**config.mk**
```make
export PLATFORM = ihp-sg13g2
export DESIGN_NAME = unpack_rx
export DESIGN_NICKNAME = d
export VERILOG_FILES = /design/src/rtl/unpack_pkg.sv /design/src/rtl/unpack_rx_byte_fifo.sv /design/src/rtl/unpack_rx.sv
export SDC_FILE = /design/constraint.sdc
export NUM_CORES = 1
export LEC_CHECK = 0
export BUFFER_PORTS_ARGS = -buffer_cell sg13g2_buf_4
export CAP_MARGIN = 25
export CORE_ASPECT_RATIO = 2
export CORE_UTILIZATION = 60
export DETAILED_ROUTE_END_ITERATION = 10
export HOLD_SLACK_MARGIN = 0.05
export PLACE_DENSITY = 0.84
export SLEW_MARGIN = 15
export SYNTH_ARGS = -nofsm -noshare
export SYNTH_HDL_FRONTEND = slang
export SYNTH_SLANG_ARGS = --single-unit
export TNS_END_PERCENT = 10
```
**constraint.sdc**
```tcl
create_clock -name i_clk -period 6.4 [get_ports i_clk]
set_input_delay 1.28 -clock i_clk [delete_from_list [all_inputs] [get_ports i_clk]]
set_output_delay 1.28 -clock i_clk [all_outputs]
set_load 0.1 [all_outputs]
```
**src/rtl/unpack_pkg.sv**
```systemverilog
// rtl/unpack_pkg.sv - constants and types shared by the packet packer and unpack_rx
package unpack_pkg;

    localparam int          DEFAULT_SIZE_BIT_PACK = 1976;
    localparam int          DEFAULT_SIZE_PREAMBLE = 32;
    localparam logic [31:0] DEFAULT_PREAMBLE_DATA = 32'h1ACF_FC1D;
    localparam logic [31:0] DEFAULT_PREAMBLE_IDLE = ~DEFAULT_PREAMBLE_DATA;

    typedef enum logic [1:0] {
        HUNT,
        DATA,
        SKIP,
        CHECK
    } rx_state_t;

    typedef struct packed {
        logic       last;
        logic [7:0] data;
    } fifo_entry_t;

endpackage

```
**src/rtl/unpack_rx_byte_fifo.sv**
```systemverilog
// rtl/unpack_rx_byte_fifo.sv - first-word-fall-through byte FIFO with flop storage
module byte_fifo
    import unpack_pkg::*;
#(
    parameter int DEPTH = 16
) (
    input  logic        i_clk,
    input  logic        i_reset,
    input  logic        i_wr_en,
    input  fifo_entry_t i_wr_data,
    input  logic        i_rd_en,
    output fifo_entry_t o_rd_data,
    output logic        o_full,
    output logic        o_empty
);

    localparam int                AW       = $clog2(DEPTH);
    localparam logic [AW-1:0]     PTR_ONE  = AW'(1);
    localparam logic [AW:0]       CNT_ONE  = (AW + 1)'(1);
    localparam logic [AW:0]       CNT_FULL = (AW + 1)'(DEPTH);

    fifo_entry_t   mem_q [DEPTH];
    fifo_entry_t   mem_d [DEPTH];
    logic [AW-1:0] wr_ptr_q, wr_ptr_d;
    logic [AW-1:0] rd_ptr_q, rd_ptr_d;
    logic [AW:0]   count_q, count_d;
    logic          wr_ok;
    logic          rd_ok;

    assign o_full    = (count_q == CNT_FULL);
    assign o_empty   = (count_q == '0);
    assign o_rd_data = mem_q[rd_ptr_q];

    // A read in the same cycle frees the slot, so a write into a full FIFO still lands.
    assign rd_ok = i_rd_en && !o_empty;
    assign wr_ok = i_wr_en && (!o_full || rd_ok);

    always_comb begin
        mem_d    = mem_q;
        wr_ptr_d = wr_ptr_q;
        rd_ptr_d = rd_ptr_q;
        count_d  = count_q;
        if (wr_ok) begin
            mem_d[wr_ptr_q] = i_wr_data;
            wr_ptr_d        = wr_ptr_q + PTR_ONE;
        end
        if (rd_ok) begin
            rd_ptr_d = rd_ptr_q + PTR_ONE;
        end
        case ({wr_ok, rd_ok})
            2'b10:   count_d = count_q + CNT_ONE;
            2'b01:   count_d = count_q - CNT_ONE;
            default: count_d = count_q;
        endcase
    end

    always_ff @(posedge i_clk or posedge i_reset) begin
        if (i_reset) begin
            mem_q    <= '{default: '0};
            wr_ptr_q <= '0;
            rd_ptr_q <= '0;
            count_q  <= '0;
        end else begin
            mem_q    <= mem_d;
            wr_ptr_q <= wr_ptr_d;
            rd_ptr_q <= rd_ptr_d;
            count_q  <= count_d;
        end
    end

endmodule

```
**src/rtl/unpack_rx.sv**
```systemverilog
// rtl/unpack_rx.sv - serial packet receiver: sync hunt, data/idle classification, byte output
module unpack_rx
    import unpack_pkg::*;
#(
    parameter int                           SIZE_BIT_PACK = DEFAULT_SIZE_BIT_PACK,
    parameter int                           SIZE_PREAMBLE = DEFAULT_SIZE_PREAMBLE,
    parameter logic [SIZE_PREAMBLE-1:0]     PREAMBLE_DATA = DEFAULT_PREAMBLE_DATA,
    parameter logic [SIZE_PREAMBLE-1:0]     PREAMBLE_IDLE = DEFAULT_PREAMBLE_IDLE,
    parameter int                           FIFO_DEPTH    = 16
) (
    input  logic       i_clk,
    input  logic       i_reset,
    input  logic       i_data,
    input  logic       i_valid,
    output logic [7:0] o_data,
    output logic       o_last,
    output logic       o_valid,
    input  logic       i_ready,
    output logic       o_lock,
    output logic       o_overflow
);

    localparam int          SIZE_PAYLOAD = SIZE_BIT_PACK - SIZE_PREAMBLE;
    localparam logic [10:0] PAYLOAD_END  = 11'(SIZE_PAYLOAD - 1);
    localparam logic [10:0] PREAMBLE_END = 11'(SIZE_PREAMBLE - 1);
    localparam logic [7:0]  LAST_BYTE    = 8'(SIZE_PAYLOAD / 8 - 1);

    rx_state_t                state_q, state_d;
    logic [SIZE_PREAMBLE-1:0] sr_q, sr_d;
    logic [10:0]              bit_cnt_q, bit_cnt_d;
    logic [7:0]               byte_cnt_q, byte_cnt_d;
    logic                     push_q, push_d;
    fifo_entry_t              push_entry_q, push_entry_d;
    logic                     overflow_q, overflow_d;

    logic [SIZE_PREAMBLE-1:0] cand;
    logic                     fifo_rd;
    logic                     fifo_full;
    logic                     fifo_empty;
    fifo_entry_t              fifo_head;

    assign cand       = {sr_q[SIZE_PREAMBLE-2:0], i_data};
    assign fifo_rd    = o_valid && i_ready;
    assign o_valid    = !fifo_empty;
    assign o_data     = fifo_head.data;
    assign o_last     = fifo_head.last;
    assign o_lock     = (state_q != HUNT);
    assign o_overflow = overflow_q;

    always_comb begin
        state_d      = state_q;
        sr_d         = sr_q;
        bit_cnt_d    = bit_cnt_q;
        byte_cnt_d   = byte_cnt_q;
        push_d       = 1'b0;
        push_entry_d = push_entry_q;
        overflow_d   = push_q && fifo_full && !fifo_rd;
        if (i_valid) begin
            sr_d = cand;
            case (state_q)
                HUNT: begin
                    if (cand == PREAMBLE_DATA) begin
                        state_d    = DATA;
                        bit_cnt_d  = '0;
                        byte_cnt_d = '0;
                    end else if (cand == PREAMBLE_IDLE) begin
                        state_d   = SKIP;
                        bit_cnt_d = '0;
                    end
                end
                DATA: begin
                    // Byte completes on its 8th bit; the FIFO write happens one edge later.
                    if (bit_cnt_q[2:0] == 3'd7) begin
                        push_d            = 1'b1;
                        push_entry_d.data = cand[7:0];
                        push_entry_d.last = (byte_cnt_q == LAST_BYTE);
                        byte_cnt_d        = byte_cnt_q + 8'd1;
                    end
                    if (bit_cnt_q == PAYLOAD_END) begin
                        state_d   = CHECK;
                        bit_cnt_d = '0;
                    end else begin
                        bit_cnt_d = bit_cnt_q + 11'd1;
                    end
                end
                SKIP: begin
                    if (bit_cnt_q == PAYLOAD_END) begin
                        state_d   = CHECK;
                        bit_cnt_d = '0;
                    end else begin
                        bit_cnt_d = bit_cnt_q + 11'd1;
                    end
                end
                CHECK: begin
                    if (bit_cnt_q == PREAMBLE_END) begin
                        bit_cnt_d  = '0;
                        byte_cnt_d = '0;
                        if (cand == PREAMBLE_DATA) begin
                            state_d = DATA;
                        end else if (cand == PREAMBLE_IDLE) begin
                            state_d = SKIP;
                        end else begin
                            state_d = HUNT;
                        end
                    end else begin
                        bit_cnt_d = bit_cnt_q + 11'd1;
                    end
                end
                default: state_d = HUNT;
            endcase
        end
    end

    always_ff @(posedge i_clk or posedge i_reset) begin
        if (i_reset) begin
            state_q      <= HUNT;
            sr_q         <= '0;
            bit_cnt_q    <= '0;
            byte_cnt_q   <= '0;
            push_q       <= 1'b0;
            push_entry_q <= '0;
            overflow_q   <= 1'b0;
        end else begin
            state_q      <= state_d;
            sr_q         <= sr_d;
            bit_cnt_q    <= bit_cnt_d;
            byte_cnt_q   <= byte_cnt_d;
            push_q       <= push_d;
            push_entry_q <= push_entry_d;
            overflow_q   <= overflow_d;
        end
    end

    byte_fifo #(
        .DEPTH(FIFO_DEPTH)
    ) u_byte_fifo (
        .i_clk    (i_clk),
        .i_reset  (i_reset),
        .i_wr_en  (push_q),
        .i_wr_data(push_entry_q),
        .i_rd_en  (fifo_rd),
        .o_rd_data(fifo_head),
        .o_full   (fifo_full),
        .o_empty  (fifo_empty)
    );

endmodule
```
### Yosys cells after proc, flatten, opt, wreduce, memory -nomap -nowiden

Index checks and enable logic that the tools add are counted.
Widths: inputs -> output; s select.

| word-level totals | value |
|---|---|
| register bits after elaboration | 220 |
| word-level logic and storage cells | 117 |
| bits in latches | 0 |
| bits in writable memories | 0 |
| memories | 0 |
| input port bits | 5 |
| bits in read-only memories | 0 |

| operators by class | value |
|---|---|
| equal/unequal tests | 17 |
| magnitude comparators | 3 |
| reductions and logical operators | 20 |
| shifts and indexed selects | 0 |
| divide/modulo/power cells | 0 |
| multipliers | 0 |
| bitwise operators | 2 |
| add/sub/neg operators | 6 |
| mux-type cells | 26 |

Operators by type and width:

| kind | count |
|---|---|
| $bwmux 144 | 1 |
| $mux 11 | 4 |
| $bmux 9 s4 | 1 |
| $demux 9 s4 | 1 |
| $pmux 11 s3 | 1 |
| $eq 32x29->1 const B | 1 |
| $eq 32x32->1 const B | 1 |
| $mux 9 | 3 |
| $mux 8 | 3 |
| $pmux 8 s3 | 1 |
| $mux 2 | 6 |
| $add 11x1->11 const B | 1 |
| $eq 11x11->1 const B | 1 |
| $eq 11x5->1 const B | 1 |
| $ge 5x5->1 const B | 2 |
| $not 4->5 | 2 |
| $pmux 5 s2 | 1 |
| $add 4x1->4 const B | 2 |
| $add 8x1->8 const B | 1 |
| $eq 8x8->1 const B | 1 |
| $eq 2x2->1 const B | 3 |
| $logic_and 1x1->1 | 6 |
| $ne 2x2->1 const B | 3 |
| $pmux 2 s3 | 1 |
| 20 further kinds | 26 |

### Depth between registers and ports, before layout

Gate-level depths: netlist of the first run.

| depth | value |
|---|---|
| word-level depth | 8 |
| gate-level depth with buffers | 9 |
| depth with buffers taken out | 6 |

### Hierarchy

A second synthesis of the first run with hierarchy kept.

| unflattened totals | value |
|---|---|
| cells, all modules | 840 |
| area, all modules | 19235.7 µm² |

Modules (own cells, without submodules):

| module | cells each | area an instance (µm²) | sequential area each (µm²) | instances |
|---|---|---|---|---|
| byte_fifo | 549 | 13669.5 | 7691.2 | 1 |
| unpack_rx | 291 | 5566.3 | 3086.3 | 1 |

### Least setup slack after synthesis of the first run

No wires, ideal clock.

| path | value |
|---|---|
| path kind | flip-flop to output port |
| start point | register u_byte_fifo.rd_ptr_q[0] |
| end point | output o_data[0] |
| buffers on the path | 2 |
| setup slack | 3797 ps |
| data required time | 5120 ps |
| stages on the path, launching flop included | 5 |
| arrival time | 1323 ps |
| cell sequence | dfrbpq_1 -> buf_1 -> buf_1 -> mux4_1 -> mux4_1 |

| on the way | value |
|---|---|
| cells in the longest elaborated chain, start to end | 4 |

RTL lines:

| element | line | source |
|---|---|---|
| start: declaration | unpack_rx_byte_fifo.sv:25 | `logic [AW-1:0] rd_ptr_q, rd_ptr_d;` |
| start signal: assignment | unpack_rx_byte_fifo.sv:66 | `rd_ptr_q <= rd_ptr_d;` |
| $not 4->5 (not written as such) | unpack_rx_byte_fifo.sv:32 | `assign o_rd_data = mem_q[rd_ptr_q];` |
| $bmux 9 s4 | unpack_rx_byte_fifo.sv:32 |  |
| $mux 9 (not written as such) (2 in series) | unpack_rx_byte_fifo.sv:32 |  |
| end: declaration | unpack_rx.sv:15 | `output logic [7:0] o_data,` |

No other way between the ends. The select of a mux whose other input is x is not followed.

### Worst setup path in the final report of the first run

| path | value |
|---|---|
| start point | register u_byte_fifo.rd_ptr_q[0] |
| end point | output o_data[1] |

The elaborated chain is that of the path after synthesis.

==> flow_summary.json, run 1 <==
{
  "synth_cell_types": 37,
  "critPathKind": "reg -> out",
  "pin_count": 17,
  "rows": 65,
  "holdWs_ns": 0.303,
  "cts-root-buf": "buf_8",
  "yosys_register_bits": 220,
  "synth_top_flop_cell": "dfrbpq_1",
  "n_tap_cell": 0,
  "cp.buffers_inverters": 4,
  "chipWidth_um": 160,
  "crit_path_start_kind": "register",
  "grt_first_pass_wirelength_um": 46800,
  "cpMaxStageDelayCell": "buf_1",
  "postPlaceCellArea_um2": 19000,
  "endpoint_kind": "output port",
  "period_minus_slack_ns": 3.60,
  "leakagePower_nw": 802,
  "status": "finished, final reports clean",
  "wl_per_cell_um": 35.3,
  "cp_slowest_stage_delay_ns": 0.40,
  "htreeDepth": 2,
  "yosysWarnings": 1,
  "mostFrequentLayoutCell": "dfrbpq_1",
  "clock_skew_ns": 0.00476,
  "wl_metal4_um": 796,
  "tns_ns": 0,
  "drcViolationCount": 0,
  "drv_fanout": 0,
  "cts_setup_buffers": 0,
  "cp_max_fo": 8,
  "dpl.hpwl_um": 21800,
  "initial_core_util": 0.615,
  "track_usage": 0.0866,
  "multi_input_comb_area_um2": 7240,
  "slew_viol_final": 0,
  "worst_ep_required_time_ns": 5.12,
  "metal2Wirelength_um": 18100,
  "max_slew_margin": 0.799,
  "powerDensity_nw_per_um2": 183,
  "seq_area_um2": 10800,
  "antenna_cells": 0,
  "critical_path.top_delay_family": "buffers and inverters",
  "numCtsBuffers": 33,
  "power_w": 0.00373,
  "final_cell_mix": "220 x dfrbpq_1, 185 x mux2_1, 92 x buf_1",
  "io_buffers": 16,
  "stdcell_area_um2": 20400,
  "cts.clk_slew.worst_paths_ns": 0.03,
  "place_ws_ns": 3.08,
  "clock_path_buffers": 3,
  "synth_nets": 761,
  "via_per_inst": 7.61,
  "drt-pass1-iter-count": 4,
  "tritoncts": "done",
  "nets": 831,
  "final-setup-viol-count": 0,
  "timing.final.crit_share": 0.562,
  "syn-instance-count": 756,
  "ir_drop_mv": 2.48,
  "syn_to_final_growth_pct": 8.12,
  "syn_area_um2": 18900,
  "synth-seq-area-share": 0.572,
  "die_area_um2": 45800,
  "fill_cells": 1251,
  "avgSynthCellArea_um2": 24.9,
  "cts_resized": 0,
  "ctsHoldBuffers": 0,
  "worst_slew_pin_slew_ns": 0.503,
  "coreArea_um2": 30700,
  "drt.antenna.violating_nets": 0,
  "drive_gt1_frac": 0.0727,
  "grt_pass1_vias": 6536,
  "rrSetupSlack_ns": 4.62,
  "min_path_type": "reg -> reg",
  "gp_congestion": 0.464,
  "vias": 6279,
  "final_hold_viol_count": 0,
  "fmax_mhz": 278,
  "antenna_found_initial": 0,
  "grt_max_degree": 9,
  "metal3_length_um": 10200,
  "clock_latency_ns": 0.29,
  "arrival_ns": 2.32,
  "worst_slack_ns": 2.80,
  "drtIter0Drc": 467,
  "grt_setup_unrepaired": "no",
  "clkSinkCount": 220,
  "crit_top_cell": "buf_1",
  "overflow": 0,
  "wl_um": 29100,
  "die_h_um": 286,
  "max_cap_violations": 0,
  "cp_cell_sequence": "buf_1, buf_1, buf_1, mux4_1, mux4_1, buf_4"
}
==> synthesized netlist by cell type (12+ instances only) <==
library cell    n  area, um^2
buf_1          46         334
mux4_1         45        1710
nand2_1        31         225
nand4_1        12         131
nor2_1         17         123
nand3_1        18         163
dfrbpq_1      220       10800
buf_2          13         118
o21ai_1        21         191
inv_1          13        70.8
mux2_1        185        3360
nor4_1         13         142
==> power breakdown <==
group | internal, W | total [W] | switching (W)
Sequential | 0.00202 | 0.00211 | 0.0000876
Combinational | 0.000386 | 0.000564 | 0.000177
Clock | 0.000691 | 0.00106 | 0.000369
==> path summary, 6_finish.rpt <==
path	endpoint	cells past startpoint	startpoint
setup / recovery	o_data[1]	6	u_byte_fifo.rd_ptr_q[0]$_DFFE_PP0P_
min in group asynchronous	sr_q[21]$_DFFE_PP0P_	2	i_reset
setup reg to reg	u_byte_fifo.mem_q[37]$_DFFE_PP0P_	7	u_byte_fifo.count_q[1]$_DFFE_PP0P_
hold reg to reg	u_byte_fifo.count_q[3]$_DFFE_PP0P_	1	u_byte_fifo.count_q[3]$_DFFE_PP0P_
max in group asynchronous	u_byte_fifo.mem_q[50]$_DFFE_PP0P_	8	i_reset
hold / removal	u_byte_fifo.count_q[3]$_DFFE_PP0P_	1	u_byte_fifo.count_q[3]$_DFFE_PP0P_
==> state kept, by name, summed over array words and instances (netlist names) <==
register              flops
bit_cnt_q                11
byte_cnt_q                8
o_overflow                1
push_entry_q              9
push_q                    1
sr_q                     31
state_q                   2
u_byte_fifo.count_q       5
u_byte_fifo.mem_q       144
u_byte_fifo.rd_ptr_q      4
u_byte_fifo.wr_ptr_q      4
==> final cells by class <==
cell class	instances	share of cell area
Clock buffer	33	0.0681
Clock inverter	1	0.000534
Inverter	13	0.00347
Multi-Input combinational cell	450	0.355
Sequential cell	220	0.529
Timing Repair Buffer	108	0.0441
==> stage by stage <==
stage               std cells  utilization
floorplan                 756            -
global placement          791        0.619
detailed placement        791        0.619
CTS                       825        0.665
global route              825        0.665
finish                    825        0.665
==> routing by layer <==
layer	vias up	track usage	share of wire
Metal4	0	0.00218	0.027
Metal5	-	0	0
Metal2	3047	0.261	0.62
Metal3	139	0.103	0.35
Metal1	3093	-	-
==> kinds of logic after synthesis <==
family | synth area share
AND/OR/NAND/NOR | 0.0790
XOR/XNOR | 0.0108
AO/OA/AOI/OAI | 0.0253
flip-flops | 0.572
buffers and inverters | 0.0445
multiplexers | 0.269
Note: power is estimated with default switching activity, not from simulation.
==> inputs of run 2 (changes only) <==
- CORE_UTILIZATION: 60 -> 55
- PLACE_DENSITY: 0.84 -> 0.81
- clock period: 6.4 -> 3.3 ns (I/O delays scaled with it)
==> flow_summary.json, run 2 (synthesis results as in run 1) <==
{
  "clkPwrFrac": 0.285,
  "initial_core_util": 0.562,
  "n_tap_cell": 0,
  "largest_register": "u_byte_fifo.mem_q",
  "timing.final.crit_share": 0.767,
  "min_to": "u_byte_fifo.count_q[3]$_DFFE_PP0P_",
  "period_minus_slack_ns": 2.53,
  "drtIter0Drc": 341,
  "final_hold_viol_count": 0,
  "tns_ns": 0,
  "pin_count": 17,
  "grt_first_pass_wirelength_um": 46800,
  "cts_resized": 0,
  "die_h_um": 297,
  "antenna_cells": 0,
  "grt_setup_unrepaired": "no",
  "drt-pass1-iter-count": 4,
  "syn_to_final_growth_pct": 8.29,
  "mostFrequentLayoutCell": "dfrbpq_1",
  "slew_viol_final": 0,
  "overflow": 0,
  "htreeDepth": 2,
  "coreArea_um2": 33600,
  "min_path_cells": 1,
  "r2r-start": "u_byte_fifo.count_q[1]$_DFFE_PP0P_",
  "wl_um": 29200,
  "drv_fanout": 0,
  "cts_setup_buffers": 0,
  "highest_layer": "Metal4",
  "clkSinkCount": 220,
  "clock_latency_ns": 0.29,
  "clock_skew_ns": 0.00325,
  "drcViolationCount": 0,
  "grt_max_degree": 9,
  "cts-root-buf": "buf_8",
  "final-setup-viol-count": 0,
  "antenna_found_initial": 0,
  "dpl.hpwl_um": 22000,
  "combPwrFrac": 0.150,
  "wl_per_cell_um": 35.2,
  "holdWs_ns": 0.301,
  "powerDensity_nw_per_um2": 356,
  "via_per_inst": 7.64,
  "leakagePower_nw": 977,
  "cp_max_fo": 8,
  "reg2reg_to": "u_byte_fifo.mem_q[5]$_DFFE_PP0P_",
  "final_cell_mix": "220 x dfrbpq_1, 185 x mux2_1, 95 x buf_1",
  "largest_reg_flops": 144,
  "reg.largest.list": "u_byte_fifo.mem_q: 144 flops, sr_q: 31 flops, bit_cnt_q: 11 flops",
  "seq_power_share": 0.565,
  "fmax_mhz": 395,
  "crit_path_start_kind": "register",
  "arrival_ns": 1.87,
  "tritoncts": "done",
  "track_usage": 0.0807,
  "status": "finished, final reports clean",
  "numCtsBuffers": 33,
  "grt_pass1_vias": 6552,
  "ctsHoldBuffers": 0,
  "rrSetupSlack_ns": 1.40,
  "p_sw_w": 0.00126,
  "drive_gt1_frac": 0.0748,
  "p_sw_frac": 0.173,
  "rr_worst_depth": 7,
  "rows": 68,
  "fill_cells": 1491,
  "cts.clk_slew.worst_paths_ns": 0.03,
  "ir_drop_mv": 2.62,
  "gp_congestion": 0.466,
  "endpoint_kind": "output port",
  "nets": 835,
  "clock_path_buffers": 3,
  "metal3_length_um": 10200,
  "drt.antenna.violating_nets": 0,
  "min_path_type": "reg -> reg",
  "metal2Wirelength_um": 17900,
  "max_cap_violations": 0,
  "max_slew_margin": 0.755,
  "die_area_um2": 49300,
  "wl_metal4_um": 1110,
  "critPathKind": "reg -> out",
  "worst_ep_required_time_ns": 2.64,
  "worst_slew_pin_slew_ns": 0.615,
  "cellInternalPower_w": 0.00601,
  "worstHoldStart": "u_byte_fifo.count_q[3]$_DFFE_PP0P_",
  "vias": 6333,
  "chipWidth_um": 166,
  "io_buffers": 16
}
[run 2: cell count changes in the layout (fill, tap and decap cells not counted)]
| cell | previous run | this run |
|---|---|---|
| inv_1 | 13 | 12 |
| inv_2 | 0 | 1 |
| buf_1 | 92 | 95 |
| buf_2 | 0 | 1 |
[run 2: critical path: stages, from the launching register on]
cell and delay (ns):
dfrbpq_1 0.33, buf_2 0.23, buf_1 0.34, mux4_1 0.32, mux4_1 0.20, buf_4 0.15
[run 2: worst max path at each step]
stage / start / end / slack (ns) / cells past startpoint
final: u_byte_fifo.rd_ptr_q[0]$_DFFE_PP0P_ / o_data[1] / 0.77 / 5
after global routing: u_byte_fifo.rd_ptr_q[0]$_DFFE_PP0P_ / o_data[1] / 0.65 / 5
after CTS: u_byte_fifo.rd_ptr_q[0]$_DFFE_PP0P_ / o_data[1] / 0.75 / 5
after detailed placement: i_ready / u_byte_fifo.mem_q[5]$_DFFE_PP0P_ / 1.01 / 8
after global placement: i_ready / u_byte_fifo.mem_q[6]$_DFFE_PP0P_ / 1.10 / 8
after floorplan: i_reset / bit_cnt_q[0]$_DFFE_PP0P_ / 0.54 / 1
[run 2: area by class of cell]
cell class | instances | area, um^2 | area share
clock inverters | 1 | 10.9 | 0.000533
flip-flops and latches | 220 | 10800 | 0.528
clock buffers | 33 | 1390 | 0.0680
inverters | 13 | 72.6 | 0.00355
multi-input cells | 450 | 7240 | 0.355
repair buffers | 112 | 931 | 0.0456
[run 2: stage by stage]
stage          setup slack [ns]  utilization  instance area [um^2]  std cells  total power [W]
2_1_floorplan             0.544            -                 18900        756          0.00509
6_report                  0.768        0.609                 20400        829          0.00727
5_1_grt                   0.654        0.609                 20400        829          0.00745
3_5_place_dp               1.01        0.567                 19000        795          0.00522
4_1_cts                   0.753        0.609                 20400        829          0.00728
3_3_place_gp               1.10        0.567                 19000        795          0.00518
[run 2: power by group through the flow]
stage / Clock (W) / Combinational [W] / Sequential (W)
floorplan: 0 / 0.00103 / 0.00406
global placement: 0 / 0.00107 / 0.00411
detailed placement: 0 / 0.00109 / 0.00413
CTS: 0.00208 / 0.00109 / 0.00411
global route: 0.00217 / 0.00114 / 0.00414
finish: 0.00207 / 0.00109 / 0.00411
[run 2: per-layer routing]
metal / GRT usage / vias to the layer above
Metal1: - / 3111
Metal2: 0.243 / 3047
Metal3: 0.0945 / 175
Metal4: 0.00394 / 0
Metal5: 0 / -
==> inputs of run 3 (changes only) <==
- clock period: 3.3 -> 2.1 ns (I/O delays scaled with it)
==> flow_summary.json, run 3 (synthesis results as in run 1) <==
{
  "dpl.hpwl_um": 23100,
  "final_hold_viol_count": 0,
  "final_cell_mix": "220 x dfrbpq_1, 185 x mux2_1, 82 x buf_1",
  "grt_setup_unrepaired": "yes",
  "seq_power_share": 0.563,
  "antenna_found_initial": 0,
  "drive_gt1_frac": 0.0992,
  "largest_reg_flops": 144,
  "crit_path_end": "o_data[5]",
  "reg.largest.list": "u_byte_fifo.mem_q: 144 flops, sr_q: 31 flops, bit_cnt_q: 11 flops",
  "mostFrequentLayoutCell": "dfrbpq_1",
  "coreArea_um2": 33600,
  "max_cap_violations": 0,
  "worst_slew_pin_slew_ns": 0.511,
  "wl_um": 30300,
  "vias": 6428,
  "slew_viol_final": 0,
  "cp.buffers_inverters": 2,
  "endpoint_kind": "output port",
  "rows": 68,
  "overflow": 0,
  "status": "finished, final reports clean",
  "powerDensity_nw_per_um2": 558,
  "grt_max_degree": 9,
  "initial_core_util": 0.562,
  "place_ws_ns": 0.296,
  "die_h_um": 297,
  "final-setup-viol-count": 0,
  "track_usage": 0.0826,
  "n_tap_cell": 0,
  "arrival_ns": 1.59,
  "cp_max_fo": 7,
  "grt_pass1_vias": 6583,
  "utilization": 0.612,
  "p_sw_frac": 0.174,
  "drtIter0Drc": 457,
  "period_minus_slack_ns": 2.01,
  "critPathKind": "reg -> out",
  "cellInternalPower_w": 0.00946,
  "drcViolationCount": 0,
  "ctsHoldBuffers": 0,
  "p_sw_w": 0.00200,
  "combPwrFrac": 0.154,
  "worst_ep_required_time_ns": 1.68,
  "cts.clk_slew.worst_paths_ns": 0.03,
  "clock_skew_ns": 0.00655,
  "drv_fanout": 0,
  "ir_drop_mv": 5.87,
  "antenna_cells": 0,
  "syn_to_final_growth_pct": 8.90,
  "largest_register": "u_byte_fifo.mem_q",
  "rr_worst_depth": 7,
  "cts-root-buf": "buf_8",
  "critical_path.top_delay_family": "multiplexers",
  "htreeDepth": 2,
  "worst_slack_ns": 0.0949,
  "chipWidth_um": 166,
  "die_area_um2": 49300,
  "numCtsBuffers": 33,
  "r2r-start": "u_byte_fifo.count_q[1]$_DFFE_PP0P_",
  "drt.antenna.violating_nets": 0,
  "io_buffers": 16,
  "fmax_mhz": 499,
  "pin_count": 17,
  "clock_path_buffers": 3,
  "leakagePower_nw": 966,
  "wl_per_cell_um": 36.1,
  "drt-pass1-iter-count": 5,
  "cts_setup_buffers": 0,
  "clkSinkCount": 220,
  "crit_cells": 4,
  "max_slew_margin": 0.796,
  "critPathLaunch": "u_byte_fifo.rd_ptr_q[0]$_DFFE_PP0P_",
  "cpMaxStageDelayCell": "buf_1",
  "clock_latency_ns": 0.30,
  "tritoncts": "done",
  "crit_top_cell": "mux4_1",
  "rrSetupSlack_ns": 0.35,
  "timing.final.crit_share": 0.955,
  "gp_congestion": 0.465,
  "crit_path_start_kind": "register",
  "reg2reg_to": "u_byte_fifo.mem_q[0]$_DFFE_PP0P_",
  "cp_slowest_stage_delay_ns": 0.32,
  "clkPwrFrac": 0.284,
  "nets": 843,
  "via_per_inst": 7.68,
  "grt_first_pass_wirelength_um": 47900,
  "cp_cell_sequence": "buf_1, mux4_1, mux4_1, buf_4",
  "min_path_type": "in -> reg"
}
[run 3: changes by cell type in the layout (fill, tap and decap cells not counted), sizes merged]
cell	delta
buf	+8
[run 3: through the flow]
stage                     total power (W)  area, um^2  hold WS [ns]  std cells  TNS (ns)
final                              0.0115       20500         0.298        837         0
after floorplan                   0.00798       18900         0.275        756         0
after global placement            0.00817       19100         0.287        803         0
after detailed placement          0.00825       19100         0.306        803         0
after global routing               0.0117       20500         0.273        837   -0.0286
after CTS                          0.0115       20500         0.277        837         0
[run 3: cell type report]
class / instances / area, um^2
clock buffer: 33 / 1390
clock inverter: 1 / 10.9
fill: 1526 / 13000
inverter: 13 / 76.2
multi-input combinational: 450 / 7240
sequential: 220 / 10800
timing repair buffer: 120 / 1040
[run 3: how the worst min path moves through the flow]
stage | slack (ns) | from | cells past startpoint | end
2_1_floorplan | 0.28 | u_byte_fifo.count_q[3]$_DFFE_PP0P_ | 1 | u_byte_fifo.count_q[3]$_DFFE_PP0P_
3_3_place_gp | 0.29 | u_byte_fifo.count_q[3]$_DFFE_PP0P_ | 1 | u_byte_fifo.count_q[3]$_DFFE_PP0P_
3_5_place_dp | 0.31 | u_byte_fifo.wr_ptr_q[1]$_DFFE_PP0P_ | 1 | u_byte_fifo.wr_ptr_q[1]$_DFFE_PP0P_
4_1_cts | 0.28 | i_ready | 2 | o_overflow$_DFF_PP0_
5_1_grt | 0.27 | i_ready | 2 | o_overflow$_DFF_PP0_
6_report | 0.30 | i_ready | 2 | o_overflow$_DFF_PP0_
[run 3: routing by layer]
metal | track usage | share of wire | vias to the layer above | routed length (um)
Metal4 | 0.000825 | 0.038 | 0 | 1150
Metal3 | 0.0927 | 0.34 | 195 | 10200
Metal2 | 0.257 | 0.63 | 3106 | 18900
Metal5 | 0 | 0 | - | 0
Metal1 | - | - | 3127 | -
[run 3: what timing repair did]
action / 4_1_cts / 5_1_grt
endpoints found under the setup margin: 0 / 4
hold endpoints to repair: 0 / 0
resized for setup: 0 / 1
[run 3: power by group through the flow]
stage	clock network, W	logic (W)	registers [W]
floorplan	0	0.00162	0.00636
global placement	0	0.00171	0.00646
detailed placement	0	0.00176	0.00649
CTS	0.00327	0.00176	0.00645
global route	0.00341	0.00184	0.00649
finish	0.00325	0.00176	0.00645
